[src/rtl/trivium_par.sv]
// trivium_par: Trivium keystream generator producing W bits per clock, with an
// automatic key/IV warm-up and a valid/ready keystream output.
module trivium_par #(
  parameter int unsigned W      = 8,
  parameter int unsigned WARMUP = 1152
) (
  input  logic         clk,
  input  logic         rst_n,
  input  logic         init,
  input  logic [79:0]  key,
  input  logic [79:0]  iv,
  output logic         busy,
  output logic         ks_valid,
  input  logic         ks_ready,
  output logic [W-1:0] ks_data
);

  localparam int unsigned S_W      = 288;
  localparam int unsigned WARM_CYC = WARMUP / W;
  localparam int unsigned CNT_W    = $clog2(WARM_CYC + 1);

  if (!(W == 1 || W == 2 || W == 4 || W == 8 || W == 16 || W == 32 || W == 64)) begin : g_bad_w
    $error("trivium_par: W must be one of 1, 2, 4, 8, 16, 32, 64");
  end
  if (WARMUP == 0 || (WARMUP % W) != 0) begin : g_bad_warmup
    $error("trivium_par: WARMUP must be a non-zero multiple of W");
  end

  typedef enum logic [1:0] {IDLE, WARM, RUN} state_e;

  state_e           state_q, state_d;
  logic [CNT_W-1:0] cnt_q, cnt_d;
  logic [S_W-1:0]   s_q, s_d;
  logic             busy_q, busy_d;
  logic             valid_q, valid_d;
  logic [S_W-1:0]   s_adv_c;
  logic [S_W-1:0]   s_load_c;
  logic [W-1:0]     z_c;

  // Bit k-1 of the state vector holds Trivium state bit s[k].
  assign s_load_c = {3'b111, 108'b0, 4'b0, iv, 13'b0, key};

  // W chained rounds; round j's output bit lands at position W-1-j.
  always_comb begin : p_rounds
    logic [S_W-1:0] s;
    logic           t1, t2, t3;
    z_c = '0;
    s   = s_q;
    t1  = 1'b0;
    t2  = 1'b0;
    t3  = 1'b0;
    for (int j = 0; j < W; j++) begin
      t1 = s[65] ^ s[92];
      t2 = s[161] ^ s[176];
      t3 = s[242] ^ s[287];
      z_c[W-1-j] = t1 ^ t2 ^ t3;
      t1 = t1 ^ (s[90] & s[91]) ^ s[170];
      t2 = t2 ^ (s[174] & s[175]) ^ s[263];
      t3 = t3 ^ (s[285] & s[286]) ^ s[68];
      s  = {s[286:177], t2, s[175:93], t1, s[91:0], t3};
    end
    s_adv_c = s;
  end

  // Next-state: warm-up advances every cycle, run advances on handshake, init overrides.
  always_comb begin
    state_d = state_q;
    cnt_d   = cnt_q;
    s_d     = s_q;
    case (state_q)
      WARM: begin
        s_d   = s_adv_c;
        cnt_d = cnt_q + CNT_W'(1);
        if (cnt_q == CNT_W'(WARM_CYC - 1)) begin
          state_d = RUN;
        end
      end
      RUN: begin
        if (valid_q && ks_ready) begin
          s_d = s_adv_c;
        end
      end
      default: ;
    endcase
    if (init) begin
      s_d     = s_load_c;
      cnt_d   = '0;
      state_d = WARM;
    end
    busy_d  = (state_d == WARM);
    valid_d = (state_d == RUN);
  end

  always_ff @(posedge clk or negedge rst_n) begin
    if (!rst_n) begin
      state_q <= IDLE;
      cnt_q   <= '0;
      s_q     <= '0;
      busy_q  <= 1'b0;
      valid_q <= 1'b0;
    end else begin
      state_q <= state_d;
      cnt_q   <= cnt_d;
      s_q     <= s_d;
      busy_q  <= busy_d;
      valid_q <= valid_d;
    end
  end

  assign busy     = busy_q;
  assign ks_valid = valid_q;
  assign ks_data  = z_c;

endmodule

[config.mk]
export PLATFORM = asap7
export DESIGN_NAME = trivium_par
export DESIGN_NICKNAME = d
export VERILOG_FILES = /design/src/rtl/trivium_par.sv
export SDC_FILE = /design/constraint.sdc
export NUM_CORES = 1
export LEC_CHECK = 0
export BUFFER_PORTS_ARGS = -buffer_cell BUFx2_ASAP7_75t_R
export CAP_MARGIN = 20
export CORE_MARGIN = 1
export CORE_UTILIZATION = 42
export CORNER = WC
export CTS_CLUSTER_DIAMETER = 25
export CTS_CLUSTER_SIZE = 14
export DETAILED_ROUTE_END_ITERATION = 8
export PLACE_DENSITY_LB_ADDON = 0.08
export SETUP_SLACK_MARGIN = 15.0
export SYNTH_ARGS = -nofsm -noshare
export SYNTH_HDL_FRONTEND = slang
export SYNTH_SLANG_ARGS = --single-unit
[constraint.sdc]
# times in ps, capacitances in fF
create_clock -name clk -period 580 [get_ports clk]
set_input_delay 0 -clock clk [delete_from_list [all_inputs] [get_ports clk]]
set_output_delay 0 -clock clk [all_outputs]
set_load 3 [all_outputs]
[asap7_excerpts/config.mk]
# From asap7/config.mk (excerpt)
# The design's config.mk overrides what is set with ?=.
export DONT_USE_CELLS          = *x1p*_ASAP7* *xp*_ASAP7*
export DONT_USE_CELLS          += SDF* ICG*
export MIN_ROUTING_LAYER       ?= M2
export MIN_CLK_ROUTING_LAYER   ?= M4
export MAX_ROUTING_LAYER       ?= M7
[asap7_excerpts/tech.lef]
# From asap7/lef/asap7_tech_1x_201209.lef (excerpt)
LAYER M2
  TYPE ROUTING ;
  DIRECTION HORIZONTAL ;
  WIDTH 0.018 ;
  PITCH 0.045 0.036 ;
END M2
LAYER M3
  TYPE ROUTING ;
  DIRECTION VERTICAL ;
  PITCH 0.036 ;
  WIDTH 0.018 ;
END M3
LAYER M4
  TYPE ROUTING ;
  DIRECTION HORIZONTAL ;
  PITCH 0.048 ;
  WIDTH 0.024 ;
END M4
LAYER M5
  TYPE ROUTING ;
  DIRECTION VERTICAL ;
  PITCH 0.048 ;
  WIDTH 0.024 ;
END M5
LAYER M6
  TYPE ROUTING ;
  DIRECTION HORIZONTAL ;
  PITCH 0.064 ;
  WIDTH 0.032 ;
END M6
LAYER M7
  TYPE ROUTING ;
  DIRECTION VERTICAL ;
  PITCH 0.064 ;
  WIDTH 0.032 ;
  TYPE ROUTING ;
  DIRECTION VERTICAL ;
END M7
# From asap7/lef/asap7sc7p5t_28_R_1x_220121a.lef (excerpt)
SITE asap7sc7p5t
  CLASS CORE ;
  SIZE 0.054 BY 0.270 ;
END asap7sc7p5t
[asap7_excerpts/setRC.tcl]
# From asap7/setRC.tcl (excerpt)
# kohm/um and fF/um, for estimates until the routed wires are extracted.
set_layer_rc -layer M2 -resistance 4.62311E-02 -capacitance 1.84542E-01
set_layer_rc -layer M3 -resistance 3.63251E-02 -capacitance 1.53955E-01
set_layer_rc -layer M4 -resistance 2.03083E-02 -capacitance 1.89434E-01
set_layer_rc -layer M5 -resistance 1.93005E-02 -capacitance 1.71593E-01
set_layer_rc -layer M6 -resistance 1.18619E-02 -capacitance 1.76146E-01
set_layer_rc -layer M7 -resistance 1.25311E-02 -capacitance 1.47030E-01
set_wire_rc -signal -resistance 3.23151E-02 -capacitance 1.73323E-01
set_wire_rc -clock -resistance 5.13971E-02 -capacitance 1.44549E-01
[asap7_excerpts/cells.lib]
/* Excerpt of the cell library that the flow read, with its values unchanged. Cells: for some kinds
   of gate, the type with the most instances after synthesis of the first run. Some cells of the
   worst setup path after layout of the first run are included. Delay tables are given for some arcs
   of that path. Of an arc's conditions, only those that set its delay on the path are kept. Units
   and nominal conditions, the same in each file, are given once. Other cells, attributes and tables
   are omitted. */
/* asap7/lib/NLDM/asap7sc7p5t_AO_RVT_SS_nldm_211120.lib.gz */
library (asap7sc7p5t_AO_RVT_SS_nldm_211120) {
  delay_model : table_lookup;
  capacitive_load_unit (1,ff);
  leakage_power_unit : "1pW";
  time_unit : "1ps";
  voltage_unit : "1V";
  nom_temperature : 100;
  nom_voltage : 0.63;
  operating_conditions (PVT_0P63V_100C) {
    process : 1;
    temperature : 100;
    voltage : 0.63;
  }
  lu_table_template (delay_template_7x7_x1) {
    variable_1 : input_net_transition;
    variable_2 : total_output_net_capacitance;
  }
  cell (AO21x1_ASAP7_75t_R) {
    area : 0.08748;
    pin (Y) {
      direction : output;
      function : "(A1 * A2) + (B)";
      timing () {
        related_pin : "B";
        timing_sense : positive_unate;
        timing_type : combinational;
        when : "(!A1 * A2)";
        cell_rise (delay_template_7x7_x1) {
          index_1 ("5, 10, 20, 40, 80, 160, 320");
          index_2 ("0.72, 1.44, 2.88, 5.76, 11.52, 23.04, 46.08");
          values ( \
            "19.6543, 24.6058, 34.0038, 52.509, 89.3497, 162.938, 310.063", \
            "21.4816, 26.4092, 35.837, 54.3619, 91.2158, 164.803, 311.894", \
            "25.0036, 29.9268, 39.3891, 57.9067, 94.7838, 168.369, 315.478", \
            "30.6768, 35.6699, 45.143, 63.7159, 100.612, 174.238, 321.329", \
            "38.6171, 43.681, 53.1996, 71.8767, 108.809, 182.415, 329.525", \
            "49.503, 54.7643, 64.3441, 82.9674, 120.145, 193.583, 340.705", \
            "64.017, 69.8778, 79.7196, 98.3889, 135.352, 209.259, 356.42" \
          );
        }
      }
    }
    pin (A1) {
      direction : input;
      capacitance : 0.514506;
    }
    pin (A2) {
      direction : input;
      capacitance : 0.528252;
    }
    pin (B) {
      direction : input;
      capacitance : 0.529141;
    }
  }
  cell (AOI21x1_ASAP7_75t_R) {
    area : 0.11664;
    leakage_power () {
      value : 1808.77;
    }
    pin (Y) {
      direction : output;
      function : "(!A1 * !B) + (!A2 * !B)";
    }
    pin (A1) {
      direction : input;
      capacitance : 1.02945;
    }
    pin (A2) {
      direction : input;
      capacitance : 0.885352;
    }
    pin (B) {
      direction : input;
      capacitance : 1.06635;
    }
  }
}
/* asap7/lib/NLDM/asap7sc7p5t_INVBUF_RVT_SS_nldm_220122.lib.gz */
library (asap7sc7p5t_INVBUF_RVT_SS_nldm_211120) {
  lu_table_template (delay_template_7x7_x1) {
    variable_1 : input_net_transition;
    variable_2 : total_output_net_capacitance;
  }
  cell (BUFx2_ASAP7_75t_R) {
    area : 0.0729;
    pin (Y) {
      direction : output;
      function : "A";
      timing () {
        related_pin : "A";
        timing_sense : positive_unate;
        timing_type : combinational;
        cell_rise (delay_template_7x7_x1) {
          index_1 ("5, 10, 20, 40, 80, 160, 320");
          index_2 ("1.44, 2.88, 5.76, 11.52, 23.04, 46.08, 92.16");
          values ( \
            "24.4071, 29.7048, 39.3654, 58.0474, 95.0163, 168.819, 316.285", \
            "26.3042, 31.6256, 41.1868, 59.9505, 96.839, 170.67, 318.201", \
            "29.897, 35.1704, 44.8399, 63.53, 100.531, 174.337, 321.807", \
            "36.702, 41.9959, 51.6744, 70.2806, 107.291, 181.112, 328.579", \
            "46.8935, 52.3365, 62.1418, 80.8792, 117.768, 191.583, 339.081", \
            "60.9308, 66.7068, 76.5867, 95.437, 132.318, 205.994, 353.48", \
            "79.8397, 86.3696, 96.8407, 115.442, 152.355, 226.391, 373.977" \
          );
        }
      }
    }
    pin (A) {
      direction : input;
      capacitance : 0.5065;
    }
  }
}
/* asap7/lib/NLDM/asap7sc7p5t_OA_RVT_SS_nldm_211120.lib.gz */
library (asap7sc7p5t_OA_RVT_SS_nldm_211120) {
  cell (OA211x2_ASAP7_75t_R) {
    area : 0.11664;
    leakage_power () {
      value : 2244.72;
    }
    pin (Y) {
      direction : output;
      function : "(A1 * B * C) + (A2 * B * C)";
    }
    pin (A1) {
      direction : input;
      capacitance : 0.452518;
    }
    pin (A2) {
      direction : input;
      capacitance : 0.481403;
    }
    pin (B) {
      direction : input;
      capacitance : 0.364942;
    }
    pin (C) {
      direction : input;
      capacitance : 0.375156;
    }
  }
}
/* asap7/lib/NLDM/asap7sc7p5t_SEQ_RVT_SS_nldm_220123.lib */
library (asap7sc7p5t_SEQ_RVT_SS_nldm_220123) {
  cell (DFFASRHQNx1_ASAP7_75t_R) {
    area : 0.37908;
    leakage_power () {
      value : 4004.39;
    }
    pin (QN) {
      direction : output;
      function : "IQN";
    }
    pin (CLK) {
      direction : input;
      capacitance : 0.433982;
    }
    pin (D) {
      direction : input;
      capacitance : 0.527811;
    }
    pin (RESETN) {
      direction : input;
      capacitance : 0.704025;
    }
    pin (SETN) {
      direction : input;
      capacitance : 1.02641;
    }
    ff (IQN,IQNN) {
      clear : "!SETN";
      clocked_on : "CLK";
      next_state : "!D";
      preset : "!RESETN";
    }
  }
}
/* asap7/lib/NLDM/asap7sc7p5t_SIMPLE_RVT_SS_nldm_211120.lib.gz */
library (asap7sc7p5t_SIMPLE_RVT_SS_nldm_211120) {
  lu_table_template (delay_template_7x7_x1) {
    variable_1 : input_net_transition;
    variable_2 : total_output_net_capacitance;
  }
  cell (NAND2x1_ASAP7_75t_R) {
    area : 0.08748;
    leakage_power () {
      value : 1019.9;
    }
    pin (Y) {
      direction : output;
      function : "(!A) + (!B)";
    }
    pin (A) {
      direction : input;
      capacitance : 0.924899;
    }
    pin (B) {
      direction : input;
      capacitance : 0.924444;
    }
  }
  cell (NOR2x1_ASAP7_75t_R) {
    area : 0.08748;
    pin (Y) {
      direction : output;
      function : "(!A * !B)";
      timing () {
        related_pin : "A";
        timing_sense : negative_unate;
        timing_type : combinational;
        cell_fall (delay_template_7x7_x1) {
          index_1 ("5, 10, 20, 40, 80, 160, 320");
          index_2 ("0.72, 1.44, 2.88, 5.76, 11.52, 23.04, 46.08");
          values ( \
            "12.0386, 15.6286, 22.8026, 36.8278, 64.767, 120.513, 231.886", \
            "13.7228, 17.4208, 24.5666, 38.6405, 66.4963, 122.243, 233.643", \
            "17.4058, 21.118, 28.2535, 42.3532, 70.3399, 125.952, 237.205", \
            "23.6587, 28.3449, 35.9602, 49.8647, 77.89, 133.478, 244.721", \
            "32.5823, 38.8807, 49.1963, 65.5221, 93.3472, 148.663, 259.699", \
            "45.3184, 54.0087, 68.5181, 90.6727, 124.382, 180.645, 290.304", \
            "63.9678, 75.7201, 95.4401, 126.185, 173.026, 242.659, 353.637" \
          );
        }
      }
    }
    pin (A) {
      direction : input;
      capacitance : 0.940205;
    }
    pin (B) {
      direction : input;
      capacitance : 0.955654;
    }
  }
  cell (OR3x1_ASAP7_75t_R) {
    area : 0.08748;
    leakage_power () {
      value : 1201.74;
    }
    pin (Y) {
      direction : output;
      function : "(A) + (B) + (C)";
    }
    pin (A) {
      direction : input;
      capacitance : 0.549179;
    }
    pin (B) {
      direction : input;
      capacitance : 0.510903;
    }
    pin (C) {
      direction : input;
      capacitance : 0.511424;
    }
  }
}
# Word-level counts from Yosys, hierarchy flattened
# Index checks and enable logic that the tools add are counted.
[classes]
add_sub_neg = 1
eq_ne = 6
mux = 8
bitwise = 112
reduce_logical = 4
[ops]
columns = ["op", "count"]
rows = [
  ["$mux W288", 2],
  ["$pmux W288 S2", 1],
  ["$xor A1 B1 Y1", 88],
  ["$and A1 B1 Y1", 24],
  ["$mux W8", 2],
  ["$add A8 B1 Y8 const B", 1],
  ["$eq A8 B8 Y1 const B", 1],
  ["$mux W2", 3],
  ["$eq A2 B1 Y1 const B", 2],
  ["$eq A2 B2 Y1 const B", 2],
  ["$ne A3 B3 Y1 const B", 1],
  ["$reduce_bool A3 Y1", 1],
  ["$reduce_and A2 Y1", 1],
  ["$reduce_bool A2 Y1", 1],
  ["$logic_and A1 B1 Y1", 1],
]
[word_totals]
register_bits = 300
word_cells = 136

# Longest topological paths before layout
# Gate-level depths: netlist of the first run.
[logic_depth]
ltp_word = 6
ltp_mapped = 7
mapped_depth_nobuf = 4

# Least setup slack after synthesis of the first run
# Ideal clock, no wire load.
[synth_timing]
path_kind = "register to register"
startpoint = "register state_q[0]"
endpoint = "register s_q[173]"
setup_ps = 39.3
arrival_time_ps = 388.3
slack_ps = 152.3
stages_incl_launch_ff = 8
path_buffers = 3
path_cell_list = "DFFASRHQNx1 -> BUFx4f -> INVx2 -> AOI221x1 -> BUFx3 -> BUFx6f -> OR3x1 -> OAI21x1"
[synth_between]
elab_chain_len = 3
[synth_lines]
columns = ["item", "line", "text"]
rows = [
  ["start, declared", "31", "state_e state_q, state_d;"],
  ["start signal, assigned", "102", "state_q <= state_d;"],
  ["$eq A2 B2 Y1 or $eq A2 B1 Y1 (tied branches)", "70", "case (state_q)"],
  ["$pmux W288 S2 (tied with other cells)", "70", ""],
  ["$mux W288 or $reduce_and A2 Y1 (tied branches)", "--", ""],
  ["end signal, assigned", "98", "s_q <= '0;"],
  ["end signal, assigned", "104", "s_q <= s_d;"],
  ["end, declared", "33", "logic [S_W-1:0] s_q, s_d;"],
]
# Several ways; a longest one is shown, not always the timed one.
# A chain may end at the register's enable or synchronous reset.

# Worst setup path in the final report of the first run
[layout_timing]
startpoint = "register state_q[1]"
endpoint = "register s_q[4]"
# The elaborated chain is that of the path after synthesis.

# Use of the excerpt's cells after synthesis of the first run
[synth_cell_usage]
columns = ["lib_cell", "count", "area_um2"]
rows = [
  ["DFFASRHQNx1", 300, 113.724],
  ["AOI21x1", 147, 17.146],
  ["NAND2x1", 147, 12.860],
  ["OA211x2", 144, 16.796],
  ["OR3x1", 121, 10.585],
  ["BUFx2", 97, 7.071],
  ["NOR2x1", 27, 2.362],
  ["AO21x1", 20, 1.750],
  ["other types (21)", 308, 38.622],
  ["total", 1311, 220.916],
]

# Cell delays on the worst setup path of the routed design of the first run
# With extracted wires. A load is pins plus wire; the timer also models wire resistance, so a delay can differ from the table's value at that load.
[layout_path_start]
path_kind = "register to register"
launch_clock_arrival_ps = 133.6
[layout_path_arcs]
columns = ["lib_cell", "arc", "edge_in_out", "input_wire_delay_ps", "in_slew_ps", "fanout", "load_cap_fF", "arc_delay_ps"]
rows = [
  ["DFFASRHQNx1", "CLK to QN", "rise to rise", 0.0, 18.1, 6, 4.13, 111.5],
  ["NOR2x1", "A to Y", "rise to fall", 0.3, 81.5, 2, 1.43, 39.1],
  ["AOI221x1", "B2 to Y", "fall to rise", 0.1, 37.8, 2, 2.77, 47.1],
  ["BUFx3", "A to Y", "rise to rise", 0.6, 82.2, 5, 5.22, 53.0],
  ["BUFx3", "A to Y", "rise to rise", 0.9, 33.6, 35, 34.01, 93.9],
  ["AO22x1", "B1 to Y", "rise to rise", 18.5, 190.0, 1, 0.58, 58.4],
  ["BUFx2", "A to Y", "rise to rise", 0.0, 23.6, 1, 0.59, 28.0],
  ["AO21x1", "B to Y", "rise to rise", 0.0, 11.0, 1, 0.65, 21.3],
  ["BUFx2", "A to Y", "rise to rise", 0.1, 18.2, 1, 0.71, 26.6],
]
[layout_path_end]
arrival_time_ps = 633.0
required_ps = 676.5
slack_ps = 43.6

==> flow_summary_export.csv, run 1 <==
group,metric,value,unit
grt,m3_usage,19.7,%
power_and_ir_drop,p_int,0.000735,W
clocking,clock_latency,138,ps
logic_synthesis,synthCells,1311,
power_and_ir_drop,p_sw,0.000307,W
status,status,"complete, no violations",
clocking,ctsRootBufferMaster,"BUFx8",
timing,fin_setup_tns,0,ps
timing,final.min_clock_period,536,ps
power_and_ir_drop,swShare,29.4,%
floorplanning,rows,84,
floorplanning,die-area,622,um^2
grt,grt_use_m2,23.9,%
logic_synthesis,ys_async_sr_fraction,100,%
worst_setup_path,worst_path_largest_cell_delay,111,ps
finish,antenna_cells,0,
logic_synthesis,yosys.area.top_type,"DFFASRHQNx1",
hold_path,worstHoldPathType,"in -> reg",
floorplanning,core-area,519,um^2
timing,fin_worst_skew,14.2,ps
logic_synthesis,synth.area.top_cells,"DFFASRHQNx1 51%, AOI21x1 7.8%, OA211x2 7.6%",
worst_setup_path,end_kind,"flip-flop",
logic_synthesis,yosysSeqAreaShare,51.5,%
finish,final_nets,2527,
clocking,cts_max_level,1,
logic_synthesis,synth.distinct_cells,29,
placed_design,dpl_cell_area,246,um^2
logic_synthesis,synth_top_area_share,51.5,%
logic_synthesis,ys_ff_latch,300,
floorplanning,initial_core_util,42.5,%
route,ant_nets,0,
worst_setup_path,crit_chain,"NOR2x1 -> AOI221x1 -> BUFx3 -> BUFx3 -> AO22x1 -> BUFx2 -> AO21x1 -> BUFx2",
grt,grt_pass1_wl,7.84,mm
floorplanning,io_pins,174,
timing,finalHoldViolCount,0,
grt,busiest_layer,"M2",
worst_setup_path,r2r_start,"state_q[1]",
logic_synthesis,syn_area,221,um^2
placed_design,port_buffers,173,
finish,syn_to_final_growth,35.9,%
grt,grt_pass1_vias,14716,
clocking,clk_pin_slew,20,ps
worst_setup_path,crit_start,"state_q[1]",
placed_design,gp_congestion,0.563,
power_and_ir_drop,power_frac_comb,23.4,%
timing,rsz0062_at_grt,"false",
route,first_pass_iters,4,
timing,fmax,1860,MHz
worst_setup_path,reg2reg_depth,8,
grt,grt_usage,9.69,%
logic_synthesis,yosys_warnings,1,
route,dr.first_iter.drc_count,436,
placed_design,hpwlAfterDp,3.29,mm
grt,use_m4,1.88,%
logic_synthesis,synthFlopType,"DFFASRHQNx1",
logic_synthesis,syn_avg_cell_area,0.169,um^2
clocking,cts_tree,"built",
clocking,cts-buffers-inserted,25,
timing,fin_crit_sh,92.5,%
timing,worstMarginPinSlew,265,ps
finish,design_area,300,um^2
timing,setup_violations,0,
grt,grt_max_degree,83,
worst_setup_path,cp_data_arrival_time,633,ps
worst_setup_path,rrSetupSlack,44,ps
flow_run,cap_violations,0,
grt,grt_overflow,0,
clocking,clk_path_buf_depth,3,
power_and_ir_drop,ir_worst_vdd,2.27,mV
worst_setup_path,start_kind,"flip-flop",
worst_setup_path,r2r_end,"s_q[4]",
timing,slew_violations,0,
route,wirelength,5.15,mm
worst_setup_path,crit_type,"reg -> reg",
worst_setup_path,critPathCapture,"s_q[4]",
power_and_ir_drop,pwr-share-clk,37.9,%
power_and_ir_drop,pwr_density_cell,3480,mW/mm^2
worst_setup_path,worstPathMaxFanout,35,
route,drc,0,
route,vias_per_cell,6.77,
finish,layout-drive-gt1-share,47.6,%
route,wire_per_inst,2.03,um
power_and_ir_drop,p_seq_share,38.8,%
floorplanning,die_w,24.9,um
worst_setup_path,required,677,ps
worst_setup_path,critPathSlowestCell,"DFFASRHQNx1",
timing,whs,0.102,ps
route,vias,17127,
power_and_ir_drop,leakage,2800,nW
timing,slew-limit-headroom,17.3,%
clocking,clkSinkCount,300,
floorplanning,fp.dieH,24.9,um
## logic make-up (layout without fill, tap and decap cells)
family / Yosys count / after routing / share of synthesized area [%]
AOI/OAI and AO/OA: 460 / 460 / 24.6
other: 1 / 300 / 0.0198
xor gates and xnor gates: 89 / 89 / 6.46
and+or+nand+nor: 323 / 323 / 12.9
DFF: 300 / 300 / 51.5
buffers and inverters: 138 / 891 / 4.58
## state kept, by name, summed over array words and instances, names as in the netlist
| register | flops |
|---|---|
| busy | 1 |
| cnt_q | 8 |
| ks_valid | 1 |
| s_q | 288 |
| state_q | 2 |
## power by group through the flow
stage               registers [W]  logic [W]  clock network (W)
floorplan                0.000404   0.000133                  0
finish                   0.000405   0.000244           0.000396
global route             0.000407   0.000257           0.000417
detailed placement       0.000411   0.000177                  0
global placement         0.000411   0.000176                  0
CTS                      0.000405   0.000218           0.000400
## stage by stage
step           util (%)  std cells  power [W]  worst slack, ps
2_1_floorplan         -       1610   0.000537              152
5_1_grt            57.8       2531    0.00108             27.0
6_report           57.8       2531    0.00104             43.6
3_3_place_gp       47.4       1870   0.000587              101
4_1_cts            54.3       2280    0.00102             47.5
3_5_place_dp       47.4       1870   0.000588             94.4
## worst min path at each step
stage,start,slack [ps],cells after the start,end
5_1_grt,iv[19],-0.1,7,s_q[112]
3_5_place_dp,rst_n,31,1,s_q[134]
4_1_cts,key[2],-79,3,s_q[2]
3_3_place_gp,rst_n,32,1,s_q[134]
6_report,key[59],0.1,7,s_q[59]
2_1_floorplan,rst_n,-28,0,busy
## cell type report
type	instances	area, um^2
Fill cell	2656	219
Clock inverter	2	0.467
Tap cell	168	4.90
Sequential cell	300	114
Tie cell	300	13.1
Timing Repair Buffer	838	62.3
Multi-Input combinational cell	872	97.0
Inverter	26	1.17
Clock buffer	25	7.58
## cell usage after synthesis, drive strengths merged, types with 2 or more instances
| library cell | n |
|---|---|
| AO21 | 20 |
| OR2 | 9 |
| AOI21 | 147 |
| AO31 | 8 |
| XNOR2 | 80 |
| BUF | 112 |
| OA21 | 2 |
| NAND2 | 147 |
| DFFASRHQN | 300 |
| XOR2 | 9 |
| OR4 | 3 |
| OR3 | 121 |
| AND3 | 8 |
| AND2 | 5 |
| OAI21 | 121 |
| AO22 | 16 |
| OA211 | 144 |
| INV | 26 |
| NOR2 | 27 |
## cell usage in the layout, fill, tap and decap left out
master	count
AND2x2	5
AND3x1	8
AND5x1	1
AO21x1	20
AO221x2	1
AO22x1	16
AO31x2	8
AOI21x1	147
AOI221x1	1
BUFx16f	22
BUFx2	813
BUFx3	6
BUFx5	11
BUFx6f	5
BUFx8	6
CKINVDCx5p33	1
DFFASRHQNx1	300
INVx1	24
INVx2	2
INVx8	1
NAND2x1	147
NOR2x1	27
NOR3x1	1
OA211x2	144
OA21x2	2
OAI21x1	121
OR2x2	9
OR3x1	121
OR4x1	3
OR5x1	1
TIEHIx1	300
XNOR2x2	80
XOR2x2	9
## routing by layer
layer | up-vias | routed length (um)
M1 | 6370 | -
M2 | 9753 | 1980
M3 | 879 | 2620
M4 | 125 | 404
M5 | 0 | 145
M6 | 0 | 0
M7 | - | 0
## critical path, delay by kind of cell (launching register included)
kind,cells,cell delay (ps)
AO/OA/AOI/OAI,3,127
buffers and inverters,4,202
flip-flops,1,111
AND/OR/NAND/NOR,1,39
## timing repair
action,in CTS,in global routing
hold buffers,383,251
setup buffers,0,0
endpoints found under the setup margin,0,0
endpoints found under the hold margin,248,77
Power figures use the tool's default switching activity.
==> inputs of run 2 (changes only) <==
--- a/config.mk
+++ b/config.mk
@@ -8,7 +8,7 @@
 export BUFFER_PORTS_ARGS = -buffer_cell BUFx2_ASAP7_75t_R
 export CAP_MARGIN = 20
 export CORE_MARGIN = 1
-export CORE_UTILIZATION = 42
+export CORE_UTILIZATION = 25
 export CORNER = WC
 export CTS_CLUSTER_DIAMETER = 25
 export CTS_CLUSTER_SIZE = 14
==> flow_summary_export.csv, run 2 (same netlist as run 1, synthesis figures left out) <==
group,metric,value,unit
status,status,"complete, no violations",
floorplanning,fp.dieH,31.7,um
finish,syn_to_final_growth,38.4,%
hold_path,worstHoldPathType,"in -> async",
power_and_ir_drop,ir_worst_vdd,2.49,mV
finish,final_common_cell,"BUFx2",
worst_setup_path,required,674,ps
clocking,cts-buffers-inserted,25,
timing,slew_violations,0,
timing,setup_slack,38.8,ps
placed_design,hpwlAfterDp,3.84,mm
finish,final_nets,2559,
grt,m3_usage,13.5,%
finish,fin_cells,2668,
timing,fin_crit_sh,93.3,%
timing,fin_worst_skew,15.0,ps
clocking,clk_pin_slew,20,ps
route,drc,0,
finish,regMostFlops,"s_q",
grt,grt_usage,6.79,%
worst_setup_path,worstPathMaxFanout,66,
power_and_ir_drop,pwr_density_cell,3460,mW/mm^2
timing,worstMarginPinSlew,291,ps
floorplanning,rows,109,
clocking,cts_max_level,1,
grt,grt_use_m2,17.0,%
timing,fin_setup_tns,0,ps
timing,finalHoldViolCount,0,
placed_design,dpl.cell_count,1978,
finish,layout-drive-gt1-share,48.3,%
floorplanning,die-area,0.00101,mm^2
route,first_pass_iters,4,
route,ant_nets,0,
clocking,cts_tree,"built",
placed_design,post-place-ws,92.4,ps
route,wire_per_inst,2.19,um
clocking,clock_latency,139,ps
floorplanning,die_w,31.7,um
flow_run,cap_violations,0,
worst_setup_path,start_kind,"flip-flop",
floorplanning,initial_core_util,25.3,%
grt,grt_pass1_vias,15087,
clocking,clkSinkCount,300,
route,wl_m3,2.84,mm
clocking,ctsRootBufferMaster,"BUFx8",
route,wl_m2,2.57,mm
timing,fmax,1850,MHz
finish,mostFrequentLayoutCells,"843 x BUFx2, 300 x DFFASRHQNx1, 300 x TIEHIx1",
finish,reg_top3,"s_q x288, cnt_q x8, state_q x2",
timing,setup_violations,0,
grt,grt_overflow,0,
clocking,cts_post_setup_buffers_inserted,0,
grt,grt_max_degree,100,
route,vias,17197,
route,vias_per_cell,6.45,
grt,use_m4,1.30,%
grt,busiest_layer,"M2",
worst_setup_path,rrSetupSlack,39,ps
timing,slew-limit-headroom,9.19,%
placed_design,gp_congestion,0.541,
worst_setup_path,crit_type,"reg -> reg",
route,wl_m4,296,um
clocking,clk_path_buf_depth,3,
worst_setup_path,end_kind,"flip-flop",
floorplanning,io_pins,174,
timing,rsz0062_at_grt,"false",
finish,antenna_cells,0,
route,dr.first_iter.drc_count,378,
placed_design,port_buffers,173,
finish,largest_register_ffs,288,
timing,final.min_clock_period,541,ps
floorplanning,core-area,874,um^2
finish,nFillCells,4409,
grt,grt_pass1_wl,8.69,mm
worst_setup_path,cp_data_arrival_time,635,ps
power_and_ir_drop,leakage,2840,nW
route,wirelength,5.86,mm
==> run 2: changes by cell type in the layout (fill, tap and decap cells not counted), sizes merged <==
cell	delta
BUF	+32
==> run 2: final timing paths <==
check	startpoint	end	cells after the start
max	state_q[1]	s_q[33]	6
min	rst_n	s_q[172]	5
max reg2reg	state_q[1]	s_q[33]	6
min reg2reg	s_q[250]	s_q[250]	1
max in group asynchronous	rst_n	s_q[63]	7
min in group clk	iv[4]	s_q[97]	6
==> run 2: critical path, stage by stage, from the launching register on <==
cell and delay [ps]:
DFFASRHQNx1 112, NOR2x1 39, AO221x2 83, BUFx5 78
OA211x2 98, BUFx2 33, AOI21x1 17
==> run 2: area by class of cell <==
type,count,area (um^2),share of cell area [%]
Inverter,26,1.17,0.381
Tie cell,300,13.1,4.29
Tap cell,273,7.96,2.60
Multi-Input combinational cell,872,97.0,31.7
Sequential cell,300,114,37.2
Clock inverter,2,0.467,0.153
Clock buffer,25,7.58,2.48
Timing Repair Buffer,870,64.8,21.2
==> run 2: power breakdown <==
part | internal, W | leakage (nW) | switching, W
Sequential | 0.000374 | 647 | 0.0000299
Clock | 0.000220 | 170 | 0.000180
Combinational | 0.000144 | 2020 | 0.000106
Total | 0.000738 | 2840 | 0.000316
==> run 2: stage by stage <==
stage | power, W | hold WS [ps] | cell area [um^2] | utilization (%)
detailed placement | 0.000594 | 21.9 | 249 | 28.5
global route | 0.00110 | 1.98 | 306 | 35.0
global placement | 0.000594 | 23.1 | 249 | 28.5
CTS | 0.00104 | -84.6 | 287 | 32.8
finish | 0.00106 | 0.610 | 306 | 35.0
floorplan | 0.000537 | -28.2 | 234 | -
==> run 2: metal layers <==
metal	share of wire, %	up-vias
M3	48	564
M2	44	10075
M5	2.5	0
M4	5.1	124
M7	0	-
M6	0	0
M1	-	6434
==> run 2: timing repair <==
item,4_1_cts,5_1_grt
endpoints found under the setup margin,0,3
hold endpoints to repair,401,71
hold buffers,405,258
